==> config.mk <==
export PLATFORM = asap7
export DESIGN_NAME = rattlesnake_indirect_pointer_monitor
export DESIGN_NICKNAME = d
export VERILOG_FILES = /design/src/rtl/rattlesnake_indirect_pointer_monitor.sv
export SDC_FILE = /design/constraint.sdc
export NUM_CORES = 1
export LEC_CHECK = 0
export BUFFER_PORTS_ARGS = -buffer_cell BUFx2_ASAP7_75t_R
export CAP_MARGIN = 20
export CORE_ASPECT_RATIO = 0.75
export CORE_UTILIZATION = 25
export CORNER = BC
export CTS_CLUSTER_DIAMETER = 8
export CTS_CLUSTER_SIZE = 30
export DETAILED_ROUTE_END_ITERATION = 8
export RECOVER_POWER = 100
export SYNTH_ARGS = -nofsm -noshare
export SYNTH_HDL_FRONTEND = slang
export SYNTH_SLANG_ARGS = --single-unit
==> constraint.sdc <==
# times in ps, capacitances in fF
create_clock -name clk -period 360 [get_ports clk]
set_input_delay 18 -clock clk [delete_from_list [all_inputs] [get_ports clk]]
set_output_delay 18 -clock clk [all_outputs]
set_load 2 [all_outputs]
==> src/rtl/rattlesnake_indirect_pointer_monitor.sv <==
// Detects the chained-load / aux-load / store-through-pointer overwrite pattern on the retiring stream.
// Flag is registered (1 cycle after the store); no backpressure, observes exe_enable only.
module rattlesnake_indirect_pointer_monitor #(
  parameter int          XLEN          = 32,
  parameter int          EXT_BITS      = 1,
  parameter int          MEM_ADDR_BITS = 16,
  parameter logic [4:0]  BASE_REG      = 5'd8,
  parameter int          DEREF_DEPTH   = 2,
  parameter int          MAX_GAP       = 2,
  parameter int          CNT_BITS      = 8
) (
  input  logic                       clk,
  input  logic                       reset_n,
  input  logic                       sync_reset,
  input  logic                       exe_enable,
  input  logic                       exception_handler_active,
  input  logic [XLEN-1:0]            IR_in,
  input  logic [EXT_BITS+XLEN-1:0]   rs1_in_copy,
  input  logic [EXT_BITS+XLEN-1:0]   rs2_in_copy,
  input  logic [1:0]                 mode_sel,
  input  logic [MEM_ADDR_BITS-1:0]   mem_addr_blk_wr_start,
  input  logic [MEM_ADDR_BITS-1:0]   mem_addr_blk_wr_end,
  input  logic                       clear_stats,
  output logic                       indirect_protect_active,
  output logic                       protect_sticky,
  output logic [CNT_BITS-1:0]        detect_count,
  output logic [1:0]                 state_dbg
);

  typedef enum logic [1:0] {IDLE = 2'd0, DEREF = 2'd1, AUX = 2'd2, STORE = 2'd3} state_t;

  localparam logic [2:0] DEPTH = 3'(DEREF_DEPTH);
  localparam logic [3:0] GAP   = 4'(MAX_GAP);

  state_t     state, state_nx;
  logic [4:0] rd_save, rd_save_nx, rd_aux_save, rd_aux_nx;
  logic [2:0] depth_cnt, depth_nx;
  logic [3:0] gap_cnt, gap_nx;
  logic       hit, match;

  logic [4:0] op5, rd, rs1, rs2;
  logic [2:0] funct3;
  logic       v, is_lw, is_sw, writes_rd;
  logic [XLEN-1:0]          s_imm, target;
  logic [MEM_ADDR_BITS-1:0] addr;
  logic       range_hit, tag_hit, mode_hit;

  assign op5    = IR_in[6:2];
  assign rd     = IR_in[11:7];
  assign funct3 = IR_in[14:12];
  assign rs1    = IR_in[19:15];
  assign rs2    = IR_in[24:20];
  assign v      = exe_enable & ~exception_handler_active;
  assign is_lw  = (IR_in[1:0] == 2'b11) && (op5 == 5'b00000) && (funct3 == 3'b010);
  assign is_sw  = (IR_in[1:0] == 2'b11) && (op5 == 5'b01000) && (funct3 == 3'b010);

  always_comb begin
    case (op5)
      5'b00000, 5'b00100, 5'b00101, 5'b01100,
      5'b01101, 5'b11001, 5'b11011: writes_rd = (rd != 5'd0);
      default:                      writes_rd = 1'b0;
    endcase
  end

  assign s_imm     = {{(XLEN-12){IR_in[31]}}, IR_in[31:25], IR_in[11:7]};
  assign target    = rs1_in_copy[XLEN-1:0] + s_imm;
  assign addr      = target[MEM_ADDR_BITS:1];
  assign range_hit = (mem_addr_blk_wr_start < mem_addr_blk_wr_end) &&
                     (mem_addr_blk_wr_start <= addr) && (addr < mem_addr_blk_wr_end);
  assign tag_hit   = rs1_in_copy[XLEN] | rs2_in_copy[XLEN];

  always_comb begin
    case (mode_sel)
      2'd0:    mode_hit = tag_hit;
      2'd1:    mode_hit = range_hit;
      2'd2:    mode_hit = tag_hit | range_hit;
      default: mode_hit = tag_hit & range_hit;
    endcase
  end

  always_comb begin
    state_nx   = state;
    rd_save_nx = rd_save;
    rd_aux_nx  = rd_aux_save;
    depth_nx   = depth_cnt;
    gap_nx     = gap_cnt;
    hit        = 1'b0;
    match      = 1'b0;
    if (sync_reset) begin
      state_nx = IDLE;
      depth_nx = '0;
      gap_nx   = '0;
    end else if (v) begin
      case (state)
        IDLE: if (is_lw && rs1 == BASE_REG) begin
          rd_save_nx = rd;
          depth_nx   = 3'd1;
          gap_nx     = '0;
          state_nx   = (DEPTH == 3'd1) ? AUX : DEREF;
        end
        DEREF: if (is_lw && rs1 == rd_save) begin
          match      = 1'b1;
          rd_save_nx = rd;
          depth_nx   = depth_cnt + 3'd1;
          gap_nx     = '0;
          if (depth_cnt + 3'd1 == DEPTH) state_nx = AUX;
        end
        AUX: if (is_lw && rs1 == BASE_REG && rd != rd_save) begin
          match     = 1'b1;
          rd_aux_nx = rd;
          gap_nx    = '0;
          state_nx  = STORE;
        end
        default: if (is_sw && rs1 == rd_save && rs2 == rd_aux_save) begin
          match    = 1'b1;
          hit      = mode_hit;
          state_nx = IDLE;
          depth_nx = '0;
          gap_nx   = '0;
        end
      endcase
      // Off-pattern instruction: a clobbered pointer/aux register kills the chain at once
      if (state != IDLE && !match) begin
        if ((writes_rd && rd == rd_save) ||
            (state == STORE && writes_rd && rd == rd_aux_save) || gap_cnt == GAP) begin
          state_nx = IDLE;
          depth_nx = '0;
          gap_nx   = '0;
        end else begin
          gap_nx = gap_cnt + 4'd1;
        end
      end
    end
  end

  always_ff @(posedge clk or negedge reset_n) begin
    if (!reset_n) begin
      state       <= IDLE;
      rd_save     <= '0;
      rd_aux_save <= '0;
      depth_cnt   <= '0;
      gap_cnt     <= '0;
    end else begin
      state       <= state_nx;
      rd_save     <= rd_save_nx;
      rd_aux_save <= rd_aux_nx;
      depth_cnt   <= depth_nx;
      gap_cnt     <= gap_nx;
    end
  end

  always_ff @(posedge clk or negedge reset_n) begin
    if (!reset_n) begin
      indirect_protect_active <= 1'b0;
      protect_sticky          <= 1'b0;
      detect_count            <= '0;
    end else begin
      if (exe_enable) indirect_protect_active <= hit;
      if (hit)              protect_sticky <= 1'b1;
      else if (clear_stats) protect_sticky <= 1'b0;
      if (hit) begin
        if (clear_stats)            detect_count <= CNT_BITS'(1);
        else if (~&detect_count)    detect_count <= detect_count + CNT_BITS'(1);
      end else if (clear_stats) begin
        detect_count <= '0;
      end
    end
  end

  assign state_dbg = state;

  logic unused_bits;
  assign unused_bits = ^{rs2_in_copy[XLEN-1:0], target[0], target[XLEN-1:MEM_ADDR_BITS+1]};

endmodule

; ---- Word-level counts from Yosys, hierarchy flattened
; Cells that the tools add are included.
[totals]
reg_bits = 29
inputBits = 138
elab_cells = 131
[op_classes]
addsub = 4
n_reduce_logical = 34
bitwise = 6
n_eq_ne = 28
n_mux = 48
n_lt_le_gt_ge = 3
[ops]
columns = cell, n
row1 = $lt 16x16->1, 2
row2 = $mux 4, 8
row3 = $mux 8, 4
row4 = $mux 3, 7
row5 = $eq 5x4->1 const B, 4
row6 = $eq 5x5->1, 4
row7 = $mux 2, 9
row8 = $add 17x17->17, 1
row9 = $le 16x16->1, 1
row10 = $logic_and 1x1->1, 15
row11 = $mux 1, 12
row12 = $ne 4x4->1 const B, 3
row13 = $pmux 4 s3, 1
row14 = $eq 5x3->1 const B, 2
row15 = $eq 5x5->1 const B, 2
row16 = $mux 5, 2
row17 = $pmux 5 s2, 1
row18 = $reduce_and 5->1, 2
row19 = $pmux 3 s3, 1
row20 = $add 8x1->8 const B, 1
row21 = $eq 2x2->1 const B, 4
row22 = $reduce_and 8->1, 1
row23 = $reduce_bool 2->1, 4
row24 = $reduce_or 7->1, 1
row25 = other kinds (21), 31

; ---- Depth between registers and ports, before layout
; Gate-level depths: netlist (run 1).
[logic_depth]
depth_word = 14
mapped_depth = 16
depth_no_buf = 14

; ---- Least setup slack after synthesis (run 1)
; No wires, ideal clock.
[synth_timing]
kind = input-to-reg
from = input port IR_in[8]
to = register detect_count[0]
setup_slack_ps = 9.1
setup_ps = 15.4
arrival_ps = 335.5
path_stages = 15
path_buffers = 1
cell_sequence = BUFx2 > INVx1 > FAx1 > AO21x1 > AO211x2 > AND4x2 > OA211x2 > AO211x2 > AO31x2 > AO221x1 > AO31x2 > AOI211x1 > OA211x2 > OR3x1 > OAI21x1
[synth_via]
elab_chain_len = 12
[synth_lines]
columns = element, line_no
row1 = start: declaration, 17  ; input logic [XLEN-1:0] IR_in,
row2 = $add 17x17->17 (*), 66  ; assign target = rs1_in_copy[XLEN-1:0] + s_imm;
row3 = $le 16x16->1, 69  ; (mem_addr_blk_wr_start <= addr) && (addr < mem_addr_blk_wr_end);
row4 = $logic_and 1x1->1, 68  ; assign range_hit = (mem_addr_blk_wr_start < mem_addr_blk_wr_end) &&
row5 = $logic_and 1x1->1 (*), 69
row6 = $and 1x1->1 / $or 1x1->1 (equally long branches), "77, 76"
row7 = $pmux 1 s3 (*), 73  ; case (mode_sel)
row8 = $mux 1 (*), 114  ; default: if (is_sw && rs1 == rd_save && rs2 == rd_aux_save) begin
row9 = $mux 1 (*), 94  ; case (state)
row10 = $mux 1 (*), 93  ; end else if (v) begin
row11 = $mux 1 (*), 89  ; if (sync_reset) begin
row12 = $reduce_bool 2->1 (no source line), -
row13 = $reduce_and 2->1 (no source line), -
row14 = end signal: assignment, 163  ; else if (~&detect_count) detect_count <= detect_count + CNT_BITS'(1);
row15 = end: declaration, 26  ; output logic [CNT_BITS-1:0] detect_count,
; Mark *: on every way between the ends. The rest lies on a longest branch, timed or not.
; A chain may end at the register's enable or synchronous reset.

; ---- Final worst setup path (run 1)
[layout_timing]
from = input port rs1_in_copy[0]
to = register detect_count[4]
[layout_via]
elab_chain_len = 12
[layout_lines]
columns = element, line_no
row1 = start: declaration, 18  ; input logic [EXT_BITS+XLEN-1:0] rs1_in_copy,
row2 = $add 17x17->17 (*), 66
row3 = $le 16x16->1, 69
row4 = $logic_and 1x1->1, 68
row5 = $logic_and 1x1->1 (*), 69
row6 = $and 1x1->1 / $or 1x1->1 (equally long branches), "77, 76"
row7 = $pmux 1 s3 (*), 73
row8 = $mux 1 (*), 114
row9 = $mux 1 (*), 94
row10 = $mux 1 (*), 93
row11 = $mux 1 (*), 89
row12 = $reduce_bool 2->1 (no source line), -
row13 = $reduce_and 2->1 (no source line), -
; Marks and branches as above.

==> impl_metrics.env, run 1 <==
export IMPL_grt_setup_unrepaired="no"
export IMPL_synth_top_area_share_pct=15.6
export IMPL_finalNetCount=846
export IMPL_wl_m3_um=698
export IMPL_wl_m4_um=153
export IMPL_grt_overflow=0
export IMPL_grt_pass1_wl_mm=2.59
export IMPL_synth_ff_type="DFFASRHQNx1"
export IMPL_syn_inst=575
export IMPL_yosysTopAreaCell="DFFASRHQNx1"
export IMPL_die_height_um=16.5
export IMPL_avgRoutedWirePerCell_um=2.01
export IMPL_irDropWorstVdd_uv=1870
export IMPL_hold_violations=0
export IMPL_cts_setup_buffers=0
export IMPL_finalSetupViolCount=0
export IMPL_synth_cell_types=45
export IMPL_fillCellCount=1355
export IMPL_cts_resized=0
export IMPL_synthArstFlopShare_pct=100
export IMPL_dr_pass1_iters=4
export IMPL_drcViolationCount=0
export IMPL_synth_compound_area_share_pct=31.6
export IMPL_m2_length_um=671
export IMPL_powerDensity_nw_per_um2=6250
export IMPL_drive_gt1_share_pct=47.9
export IMPL_vias=5776
export IMPL_ant_nets=0
export IMPL_routed_wl_mm=1.63
export IMPL_portBuffers=102
export IMPL_crit_path_start_kind="input pin"
export IMPL_end_kind="flop"
export IMPL_clock_sinks=29
export IMPL_synth_area_top_cells="DFFASRHQNx1 (16%), XNOR2x2 (9.8%), AND2x2 (5.7%), AO21x1 (4.3%), XOR2x2 (4.3%)"
export IMPL_floorplan_initialDensity_pct=25.5
export IMPL_p_leak_uw=0.0509
export IMPL_netlist_area_um2=70.6
export IMPL_hp_class="in2async"
export IMPL_path_max_fanout=10
export IMPL_required_ps=389
export IMPL_synth_comb_area_leader="compound AO/OA/AOI/OAI gates"
export IMPL_drt_iter0_drc=145
export IMPL_synth_most_common_cell="INVx1"
export IMPL_grt_pass1_vias=5443
export IMPL_fin_skew_ps=2.82
export IMPL_preCtsSetupSlack_ps=5.83
export IMPL_n_antenna_cell=0
export IMPL_dp_hpwl_mm=1.39
export IMPL_root_buffer="BUFx4"
export IMPL_ys_warn_count=1
export IMPL_row_count=53
export IMPL_clock_latency_ps=41
export IMPL_synth_simple_area_share_pct=27.4
export IMPL_cts_hold_buf=4
export IMPL_maxSlewHeadroom_pct=67.4
export IMPL_finalCritPeriodShare_pct=89.7
export IMPL_finalSetupTns_ps=0
export IMPL_htreeDepth=2
export IMPL_clkSlewWorstSetupHoldPaths_ps=16
export IMPL_drv_slew=0
export IMPL_synth_seq_area_share_pct=15.6
export IMPL_ios=150
export IMPL_timing_fmax_mhz=3100
export IMPL_fin_ws_ps=37.1
export IMPL_place_gp_congestion=0.561
export IMPL_vias_per_cell=7.10
export IMPL_grt_max_degree=30
export IMPL_synth_xor_xnor_area_share_pct=14.8
export IMPL_grt_usage_pct=5.58
export IMPL_die_area_um2=354
export IMPL_maxCapViolCount=0
export IMPL_synth_fa_ha_area_share_pct=4.38
export IMPL_cts_made_buffers=5
export IMPL_netlist_top_cells_count="INVx1 (59), AND2x2 (46), XNOR2x2 (43)"
export IMPL_worst_ep_arrival_time_ps=351
export IMPL_core_area_um2=277
export IMPL_ctsLongestPathBuffers=2
export IMPL_worstMarginPinSlew_ps=104
export IMPL_status="finished clean"
export IMPL_cts_tree="done"
export IMPL_die_w_um=21.4
export IMPL_critical_path_class="in2reg"
export IMPL_avgSynthCellArea_um2=0.123
export IMPL_ys_ff_latch=29
export IMPL_areaGrowthSynthToFinish_pct=17.0
export IMPL_fin_crit_ps=323
## critical path, cell delays in order
cell	delay (ps)
BUFx2	14
NAND2x1	9
FAx1	22
AO21x1	19
AO211x2	25
AND4x1	34
OA211x2	27
AO211x2	26
XNOR2x1	19
AND4x1	24
AND4x1	24
AOI211x1	10
OR2x2	24
BUFx2	26
AOI211x1	13
AO21x1	13
## cells in the final DEF (no fill, tap or decap), types with 2 or more instances in the layout
| master | synthesis | layout |
|---|---|---|
| BUFx2 | 14 | 110 |
| INVx1 | 59 | 59 |
| AND2x2 | 46 | 46 |
| XNOR2x2 | 43 | 43 |
| AO21x1 | 35 | 35 |
| DFFASRHQNx1 | 29 | 29 |
| TIEHIx1 | 1 | 29 |
| NAND2x1 | 26 | 26 |
| OA21x2 | 26 | 26 |
| AND4x1 | 25 | 26 |
| OR3x1 | 24 | 24 |
| OR2x2 | 22 | 22 |
| MAJx2 | 22 | 22 |
| OAI21x1 | 20 | 20 |
| NOR2x1 | 19 | 19 |
| XOR2x2 | 19 | 19 |
| AND3x1 | 18 | 18 |
| OA211x2 | 15 | 15 |
| AOI211x1 | 13 | 13 |
| OR4x1 | 11 | 11 |
| AOI21x1 | 11 | 11 |
| AO221x1 | 9 | 9 |
| BUFx3 | 2 | 8 |
| OR5x1 | 7 | 7 |
| AO22x1 | 7 | 7 |
| AO31x2 | 7 | 7 |
| AO211x2 | 7 | 7 |
| AOI22x1 | 5 | 5 |
| BUFx4 | 0 | 5 |
| OAI22x1 | 4 | 4 |
| AOI221x1 | 4 | 4 |
| NAND3x1 | 4 | 4 |
| AND5x1 | 3 | 3 |
| OA22x2 | 3 | 3 |
| XNOR2x1 | 2 | 2 |
## report_power, final
part           total (uW)  switching [uW]  leakage [uW]  internal [uW]
Combinational         319             154        0.0471            165
Sequential            101            8.33       0.00325           92.8
Clock                96.0            45.5      0.000625           50.5
Total                 516             207        0.0509            309
## final timing paths
| path | from | endpoint | slack [ps] | depth (start not counted) |
|---|---|---|---|---|
| worst min register to register | protect_sticky$_DFFE_PN0P_ | protect_sticky$_DFFE_PN0P_ | 39 | 1 |
| min in group clk | clear_stats | protect_sticky$_DFFE_PN0P_ | 4 | 3 |
| worst min-delay path | reset_n | protect_sticky$_DFFE_PN0P_ | 2 | 2 |
| worst max-delay path | rs1_in_copy[0] | detect_count[4]$_DFFE_PN0P_ | 37 | 16 |
| worst max register to register | rd_save[3]$_DFFE_PN0P_ | depth_cnt[2]$_DFFE_PN0P_ | 59 | 11 |
| max in group asynchronous | reset_n | rd_aux_save[0]$_DFFE_PN0P_ | 334 | 2 |
## per-layer routing
| metal | vias to the layer above | track usage [%] | part of all wire (%) |
|---|---|---|---|
| M2 | 3087 | 13.0 | 41 |
| M5 | 0 | 2.34 | 6.7 |
| M4 | 85 | 2.33 | 9.4 |
| M3 | 289 | 9.89 | 43 |
| M6 | 0 | 0 | 0 |
| M1 | 2315 | - | - |
| M7 | - | 0 | 0 |
## cell type report
type / instances / area [um^2] / area share, %
Clock buffer: 7 / 0.758 / 0.918
Clock inverter: 1 / 0.0729 / 0.0883
Inverter: 59 / 2.58 / 3.13
Multi-Input combinational cell: 466 / 55.2 / 66.8
Sequential cell: 29 / 11.0 / 13.3
Tap cell: 106 / 3.09 / 3.74
Tie cell: 29 / 1.27 / 1.54
Timing Repair Buffer: 117 / 8.65 / 10.5
## through the flow
stage | power, uW | util, % | hold WS, ps | instance area, um^2 | std cells
final | 516 | 29.9 | 2.17 | 82.6 | 814
after global routing | 538 | 29.9 | 2.95 | 82.6 | 814
after CTS | 522 | 29.9 | 2.54 | 82.8 | 814
after detailed placement | 426 | 29.5 | 30.9 | 81.6 | 802
after global placement | 424 | 29.5 | 30.4 | 81.6 | 802
after floorplan | 364 | - | 1.10 | 71.8 | 603
## flip-flops by register name (all words and copies together), names as in the netlist
register / count
detect_count: 8
gap_cnt: 4
rd_save: 5
protect_sticky: 1
depth_cnt: 3
state_dbg: 2
indirect_protect_active: 1
rd_aux_save: 5
## logic make-up (layout without fill, tap and decap cells)
kind of cell | Yosys count | in the layout
XOR/XNOR | 65 | 65
AO/OA/AOI/OAI | 171 | 171
flip-flops | 29 | 29
AND/OR/NAND/NOR | 207 | 207
buffers and inverters | 79 | 184
adder cells (fa/ha/maj) | 23 | 23
other | 1 | 29
(Power assumes the default switching activity.)
==> run 2, diff against run 1 <==
- REMOVE_ABC_BUFFERS: unset -> 1
==> run 2 against run 1 <==
  * Via count hardly changed
  * Clock power is 4.4% lower
  * Core utilization hardly changed
  * Fmax is 1.1% lower
  * Die area stayed put
  * First-iteration DRC count is 9.0% lower
  * Routed wire length is 0.67% higher
  * Final cell count stayed put
  * Sequential share of layout area hardly changed
  * Critical path depth stayed put
  * Final area hardly changed
  * Largest power group unchanged
==> impl_metrics.env, run 2 (synthesis results as in run 1) <==
export IMPL_status="finished clean"
export IMPL_worst_ep_arrival_time_ps=354
export IMPL_cts_made_buffers=5
export IMPL_place_gp_congestion=0.547
export IMPL_htreeDepth=2
export IMPL_avgRoutedWirePerCell_um=2.02
export IMPL_multiInputGateArea_um2=55.2
export IMPL_drcViolationCount=0
export IMPL_hp_class="in2async"
export IMPL_regArea_um2=11.0
export IMPL_regMostFlops="detect_count"
export IMPL_maxSlewHeadroom_pct=66.8
export IMPL_ios=150
export IMPL_required_ps=387
export IMPL_clock_latency_ps=41
export IMPL_dp_cells=803
export IMPL_critical_path_class="in2reg"
export IMPL_r2r_start="rd_save[3]$_DFFE_PN0P_"
export IMPL_worstMarginPinSlew_ps=106
export IMPL_finalNetCount=847
export IMPL_worstSetupStartpoint="rs1_in_copy[0]"
export IMPL_grt_max_degree=30
export IMPL_timing_fmax_mhz=3060
export IMPL_ctsLongestPathBuffers=2
export IMPL_grt_usage_pct=5.60
export IMPL_dp_hpwl_mm=1.38
export IMPL_n_antenna_cell=0
export IMPL_ant_nets=0
export IMPL_reg2reg_depth=11
export IMPL_largest_reg_flops=8
export IMPL_end_kind="flop"
export IMPL_grt_pass1_wl_mm=2.62
export IMPL_finalSetupViolCount=0
export IMPL_vias=5773
export IMPL_portBuffers=102
export IMPL_routed_wl_mm=1.64
export IMPL_vias_per_cell=7.09
export IMPL_hold_violations=0
export IMPL_instances_no_fill=814
export IMPL_die_area_um2=354
export IMPL_p_leak_uw=0.0509
export IMPL_path_max_fanout=8
export IMPL_cts_setup_buffers=0
export IMPL_grt_pass1_vias=5455
export IMPL_worstSetupEndpoint="detect_count[5]$_DFFE_PN0P_"
export IMPL_worst_hold_slack_ps=3.01
export IMPL_mostFrequentLayoutCells="BUFx2 (110), INVx1 (59), AND2x2 (46), XNOR2x2 (43), AO21x1 (35)"
export IMPL_fillCellCount=1322
export IMPL_r2r_setup_slack_ps=58
export IMPL_cts_resized=0
export IMPL_crit_path_start_kind="input pin"
export IMPL_die_height_um=16.5
export IMPL_top_regs="detect_count (8), rd_aux_save (5), rd_save (5)"
export IMPL_clock_sinks=29
export IMPL_areaGrowthSynthToFinish_pct=17.1
export IMPL_cts_tree="done"
export IMPL_maxCapViolCount=0
export IMPL_root_buffer="BUFx4"
export IMPL_fin_crit_ps=326
export IMPL_drive_gt1_share_pct=47.9
export IMPL_fin_skew_ps=2.26
export IMPL_die_w_um=21.4
export IMPL_powerDensity_nw_per_um2=6210
export IMPL_drv_slew=0
export IMPL_core_area_um2=277
export IMPL_row_count=53
export IMPL_timing_rr_end="depth_cnt[2]$_DFFE_PN0P_"
export IMPL_floorplan_initialDensity_pct=25.5
export IMPL_dr_pass1_iters=4
export IMPL_irDropWorstVdd_uv=1470
export IMPL_finalCritPeriodShare_pct=90.7
export IMPL_drt_iter0_drc=132
export IMPL_final_common_cell="BUFx2"
export IMPL_clkSlewWorstSetupHoldPaths_ps=15
export IMPL_grt_overflow=0
export IMPL_finalSetupTns_ps=0
export IMPL_grt_setup_unrepaired="no"
## run 2: changes by cell type in the layout (fill, tap and decap cells not counted)
| cell | before | now |
|---|---|---|
| BUFx3 | 8 | 9 |
| INVx3 | 1 | 0 |
## run 2: worst min-delay path by stage
| stage | startpoint | endpoint | slack, ps |
|---|---|---|---|
| 4_1_cts | reset_n | detect_count[5]$_DFFE_PN0P_ | 4 |
| 3_5_place_dp | exe_enable | indirect_protect_active$_DFFE_PN0P_ | 31 |
| 3_3_place_gp | exe_enable | indirect_protect_active$_DFFE_PN0P_ | 30 |
| 6_report | reset_n | detect_count[4]$_DFFE_PN0P_ | 3 |
| 5_1_grt | IR_in[10] | rd_save[3]$_DFFE_PN0P_ | 5 |
| 2_1_floorplan | reset_n | depth_cnt[0]$_DFFE_PN0P_ | 1 |
## run 2: power by group
part	internal (uW)	leakage, uW	switching (uW)	total [uW]
combinational	166	0.0471	154	320
sequential	92.9	0.00325	8.44	101
clock	49.1	0.000576	42.6	91.8
total	308	0.0509	205	513
## run 2: what timing repair did
action,4_1_cts,5_1_grt
endpoints found under the setup margin,0,0
endpoints found under the hold margin,31,0
hold buffers,4,0
## run 2: worst max-delay path, stage by stage
cell	delay [ps]
BUFx2	14
NAND2x1	9
FAx1	22
AO21x1	19
AO211x2	25
AND4x1	34
OA211x2	27
AO211x2	26
XNOR2x1	19
AND4x1	25
AND4x1	24
AOI211x1	10
OR2x2	26
BUFx2	26
AO211x2	20
OAI21x1	5
## run 2: area by class of cell
cell class | instances | share of cell area [%]
multi-input cells | 466 | 66.8
inverters | 59 | 3.12
flip-flops and latches | 29 | 13.3
tie cells | 29 | 1.54
repair buffers | 118 | 10.6
clock buffers | 7 | 0.918
well taps | 106 | 3.74
## run 2: stage by stage
stage          utilization, %  worst slack [ps]  cell area, um^2  total power [uW]
2_1_floorplan               -              29.8             70.0               351
3_3_place_gp             29.5              5.19             81.7               424
3_5_place_dp             29.5              2.89             81.7               425
4_1_cts                  29.9              45.9             82.7               518
5_1_grt                  29.9              22.5             82.6               534
6_report                 29.9              33.5             82.6               513
## run 2: metal layers
metal	share of wire, %	GRT usage, %	up-vias	wire, um
M1	-	-	2315	-
M2	42	13.1	3122	688
M3	43	10.1	254	714
M4	8.7	2.25	82	143
M5	6.0	2.05	0	98
M6	0	0	0	0
M7	0	0	-	0
==> run 3, diff against run 2 <==
- clock period: 360 -> 310 ps (I/O delays scaled with it)
==> run 3 against run 2 <==
  * Die area did not move
  * Core utilization rose by 2.5 points
  * Non-clock buffer count rose by 73
  * Critical path type unchanged
==> impl_metrics.env, run 3 (synthesis results as in run 1) <==
export IMPL_status="finished clean"
export IMPL_worst_ep_arrival_time_ps=330
export IMPL_finalCritPeriodShare_pct=97.4
export IMPL_die_w_um=21.4
export IMPL_ant_nets=0
export IMPL_die_area_um2=354
export IMPL_grt_overflow=0
export IMPL_max_stage_delay_ps=32
export IMPL_grt_pass1_wl_mm=2.73
export IMPL_post_dp_cell_area_um2=88.0
export IMPL_p_sw_uw=253
export IMPL_root_buffer="BUFx4"
export IMPL_clock_sinks=29
export IMPL_vias=6011
export IMPL_grt_pass1_vias=5728
export IMPL_p_seq_share_pct=17.9
export IMPL_powerDensity_nw_per_um2=7340
export IMPL_row_count=53
export IMPL_cp_depth=16
export IMPL_grt_max_degree=30
export IMPL_fin_crit_ps=302
export IMPL_dp_hpwl_mm=1.46
export IMPL_hold_violations=0
export IMPL_cp_buffers_inverters=2
export IMPL_clock_latency_ps=41
export IMPL_required_ps=338
export IMPL_stdcell_area_um2=89.6
export IMPL_end_kind="flop"
export IMPL_p_comb_share_pct=65.1
export IMPL_die_height_um=16.5
export IMPL_final_common_cell="BUFx2"
export IMPL_largest_reg_flops=8
export IMPL_irDropWorstVdd_uv=2340
export IMPL_cts_made_buffers=5
export IMPL_core_area_um2=277
export IMPL_drv_slew=0
export IMPL_utilization_pct=32.4
export IMPL_cpLargestDelayFamily="compound AO/OA/AOI/OAI gates"
export IMPL_dr_pass1_iters=3
export IMPL_worstSetupEndpoint="detect_count[4]$_DFFE_PN0P_"
export IMPL_clockPowerShare_pct=17.0
export IMPL_clkSlewWorstSetupHoldPaths_ps=15
export IMPL_mostFrequentLayoutCells="BUFx2 (105), BUFx3 (81), INVx1 (57), AND2x2 (46), XNOR2x2 (43)"
export IMPL_n_antenna_cell=0
export IMPL_worst_hold_slack_ps=0.965
export IMPL_cts_tree="done"
export IMPL_finalNetCount=920
export IMPL_worstSetupStartpoint="rs1_in_copy[0]"
export IMPL_place_gp_congestion=0.550
export IMPL_htreeDepth=2
export IMPL_reg2reg_depth=11
export IMPL_portBuffers=102
export IMPL_maxSlewHeadroom_pct=66.7
export IMPL_timing_fmax_mhz=3310
export IMPL_avgRoutedWirePerCell_um=1.92
export IMPL_maxCapViolCount=0
export IMPL_hp_class="in2async"
export IMPL_top_regs="detect_count (8), rd_aux_save (5), rd_save (5)"
export IMPL_swShare_pct=38.6
export IMPL_drt_iter0_drc=108
export IMPL_cpMaxStageDelayCell="AND4x2"
export IMPL_crit_path_start_kind="input pin"
export IMPL_internal_power_uw=404
export IMPL_ctsLongestPathBuffers=2
export IMPL_areaGrowthSynthToFinish_pct=26.9
export IMPL_p_leak_uw=0.0571
export IMPL_drcViolationCount=0
export IMPL_finalSetupViolCount=0
export IMPL_drive_gt1_share_pct=53.3
export IMPL_vias_per_cell=6.77
export IMPL_floorplan_initialDensity_pct=25.5
export IMPL_routed_wl_mm=1.71
export IMPL_timing_rr_end="depth_cnt[2]$_DFFE_PN0P_"
export IMPL_ios=150
export IMPL_worstMarginPinSlew_ps=106
export IMPL_regMostFlops="detect_count"
export IMPL_r2r_setup_slack_ps=17
export IMPL_critical_path_class="in2reg"
export IMPL_fin_skew_ps=2.81
export IMPL_path_cells="BUFx3, NAND2x2, FAx1, AO21x1, AO211x2, AND4x2, OA211x2, AO211x2, XNOR2x1, AND4x1, AND4x1, AOI211x1, OR2x2, BUFx6f, AOI211x1, AO21x1"
export IMPL_path_max_fanout=5
export IMPL_r2r_start="rd_aux_save[1]$_DFFE_PN0P_"
export IMPL_grt_usage_pct=5.81
## run 3: changes by cell type in the layout (fill, tap and decap cells not counted), sizes merged
| cell | before | now |
|---|---|---|
| BUF | 125 | 198 |
| INV | 59 | 60 |
## run 3: worst min-delay path by stage
stage / startpoint / to / slack, ps / cells after the start
4_1_cts: sync_reset / depth_cnt[0]$_DFFE_PN0P_ / 0.6 / 4
3_3_place_gp: exe_enable / indirect_protect_active$_DFFE_PN0P_ / 29 / 2
5_1_grt: sync_reset / depth_cnt[0]$_DFFE_PN0P_ / 2 / 4
3_5_place_dp: exe_enable / indirect_protect_active$_DFFE_PN0P_ / 29 / 2
6_report: reset_n / depth_cnt[2]$_DFFE_PN0P_ / 1 / 2
2_1_floorplan: reset_n / depth_cnt[0]$_DFFE_PN0P_ / -1 / 0
## run 3: layer usage
| metal | track usage [%] | wire [um] |
|---|---|---|
| M7 | 0 | 0 |
| M6 | 0 | 0 |
| M5 | 1.88 | 89 |
| M4 | 1.92 | 119 |
| M3 | 10.9 | 772 |
| M2 | 13.7 | 725 |
## run 3: what timing repair did
item | in CTS | in global routing
setup endpoints to repair | 0 | 7
hold buffers | 4 | 0
setup buffers | 0 | 2
gates resized for setup | 0 | 8
endpoints found under the hold margin | 32 | 0
## run 3: area by class of cell
class	count	area (um^2)
fillers	1374	187
multi-input cells	466	55.2
repair buffers	191	15.5
flip-flops and latches	29	11.0
well taps	106	3.09
inverters	59	2.61
tie cells	29	1.27
clock buffers	7	0.758
clock inverters	1	0.0729
## run 3: metrics by stage
stage | std cells | setup TNS, ps | power, uW | worst slack [ps]
after floorplan | 583 | -112 | 408 | -17.7
after detailed placement | 873 | -344 | 543 | -38.9
after global routing | 888 | -2.06 | 683 | -0.946
after global placement | 873 | -308 | 541 | -34.9
final | 888 | 0 | 657 | 8.16
after CTS | 885 | 0 | 656 | 5.06
## run 3: power by group through the flow
stage	sequential (uW)	combinational [uW]	clock (uW)
after floorplan	119	289	0
after global placement	120	421	0
after detailed placement	120	423	0
after CTS	118	424	114
after global routing	118	447	118
final	118	428	112
## run 3: worst reg2reg max path: cells and delay by family, from the launching register on
kind	cells	stage delay [ps]
XOR/XNOR	1	30
AO/OA/AOI/OAI	4	55
flip-flops	1	52
AND/OR/NAND/NOR	6	143
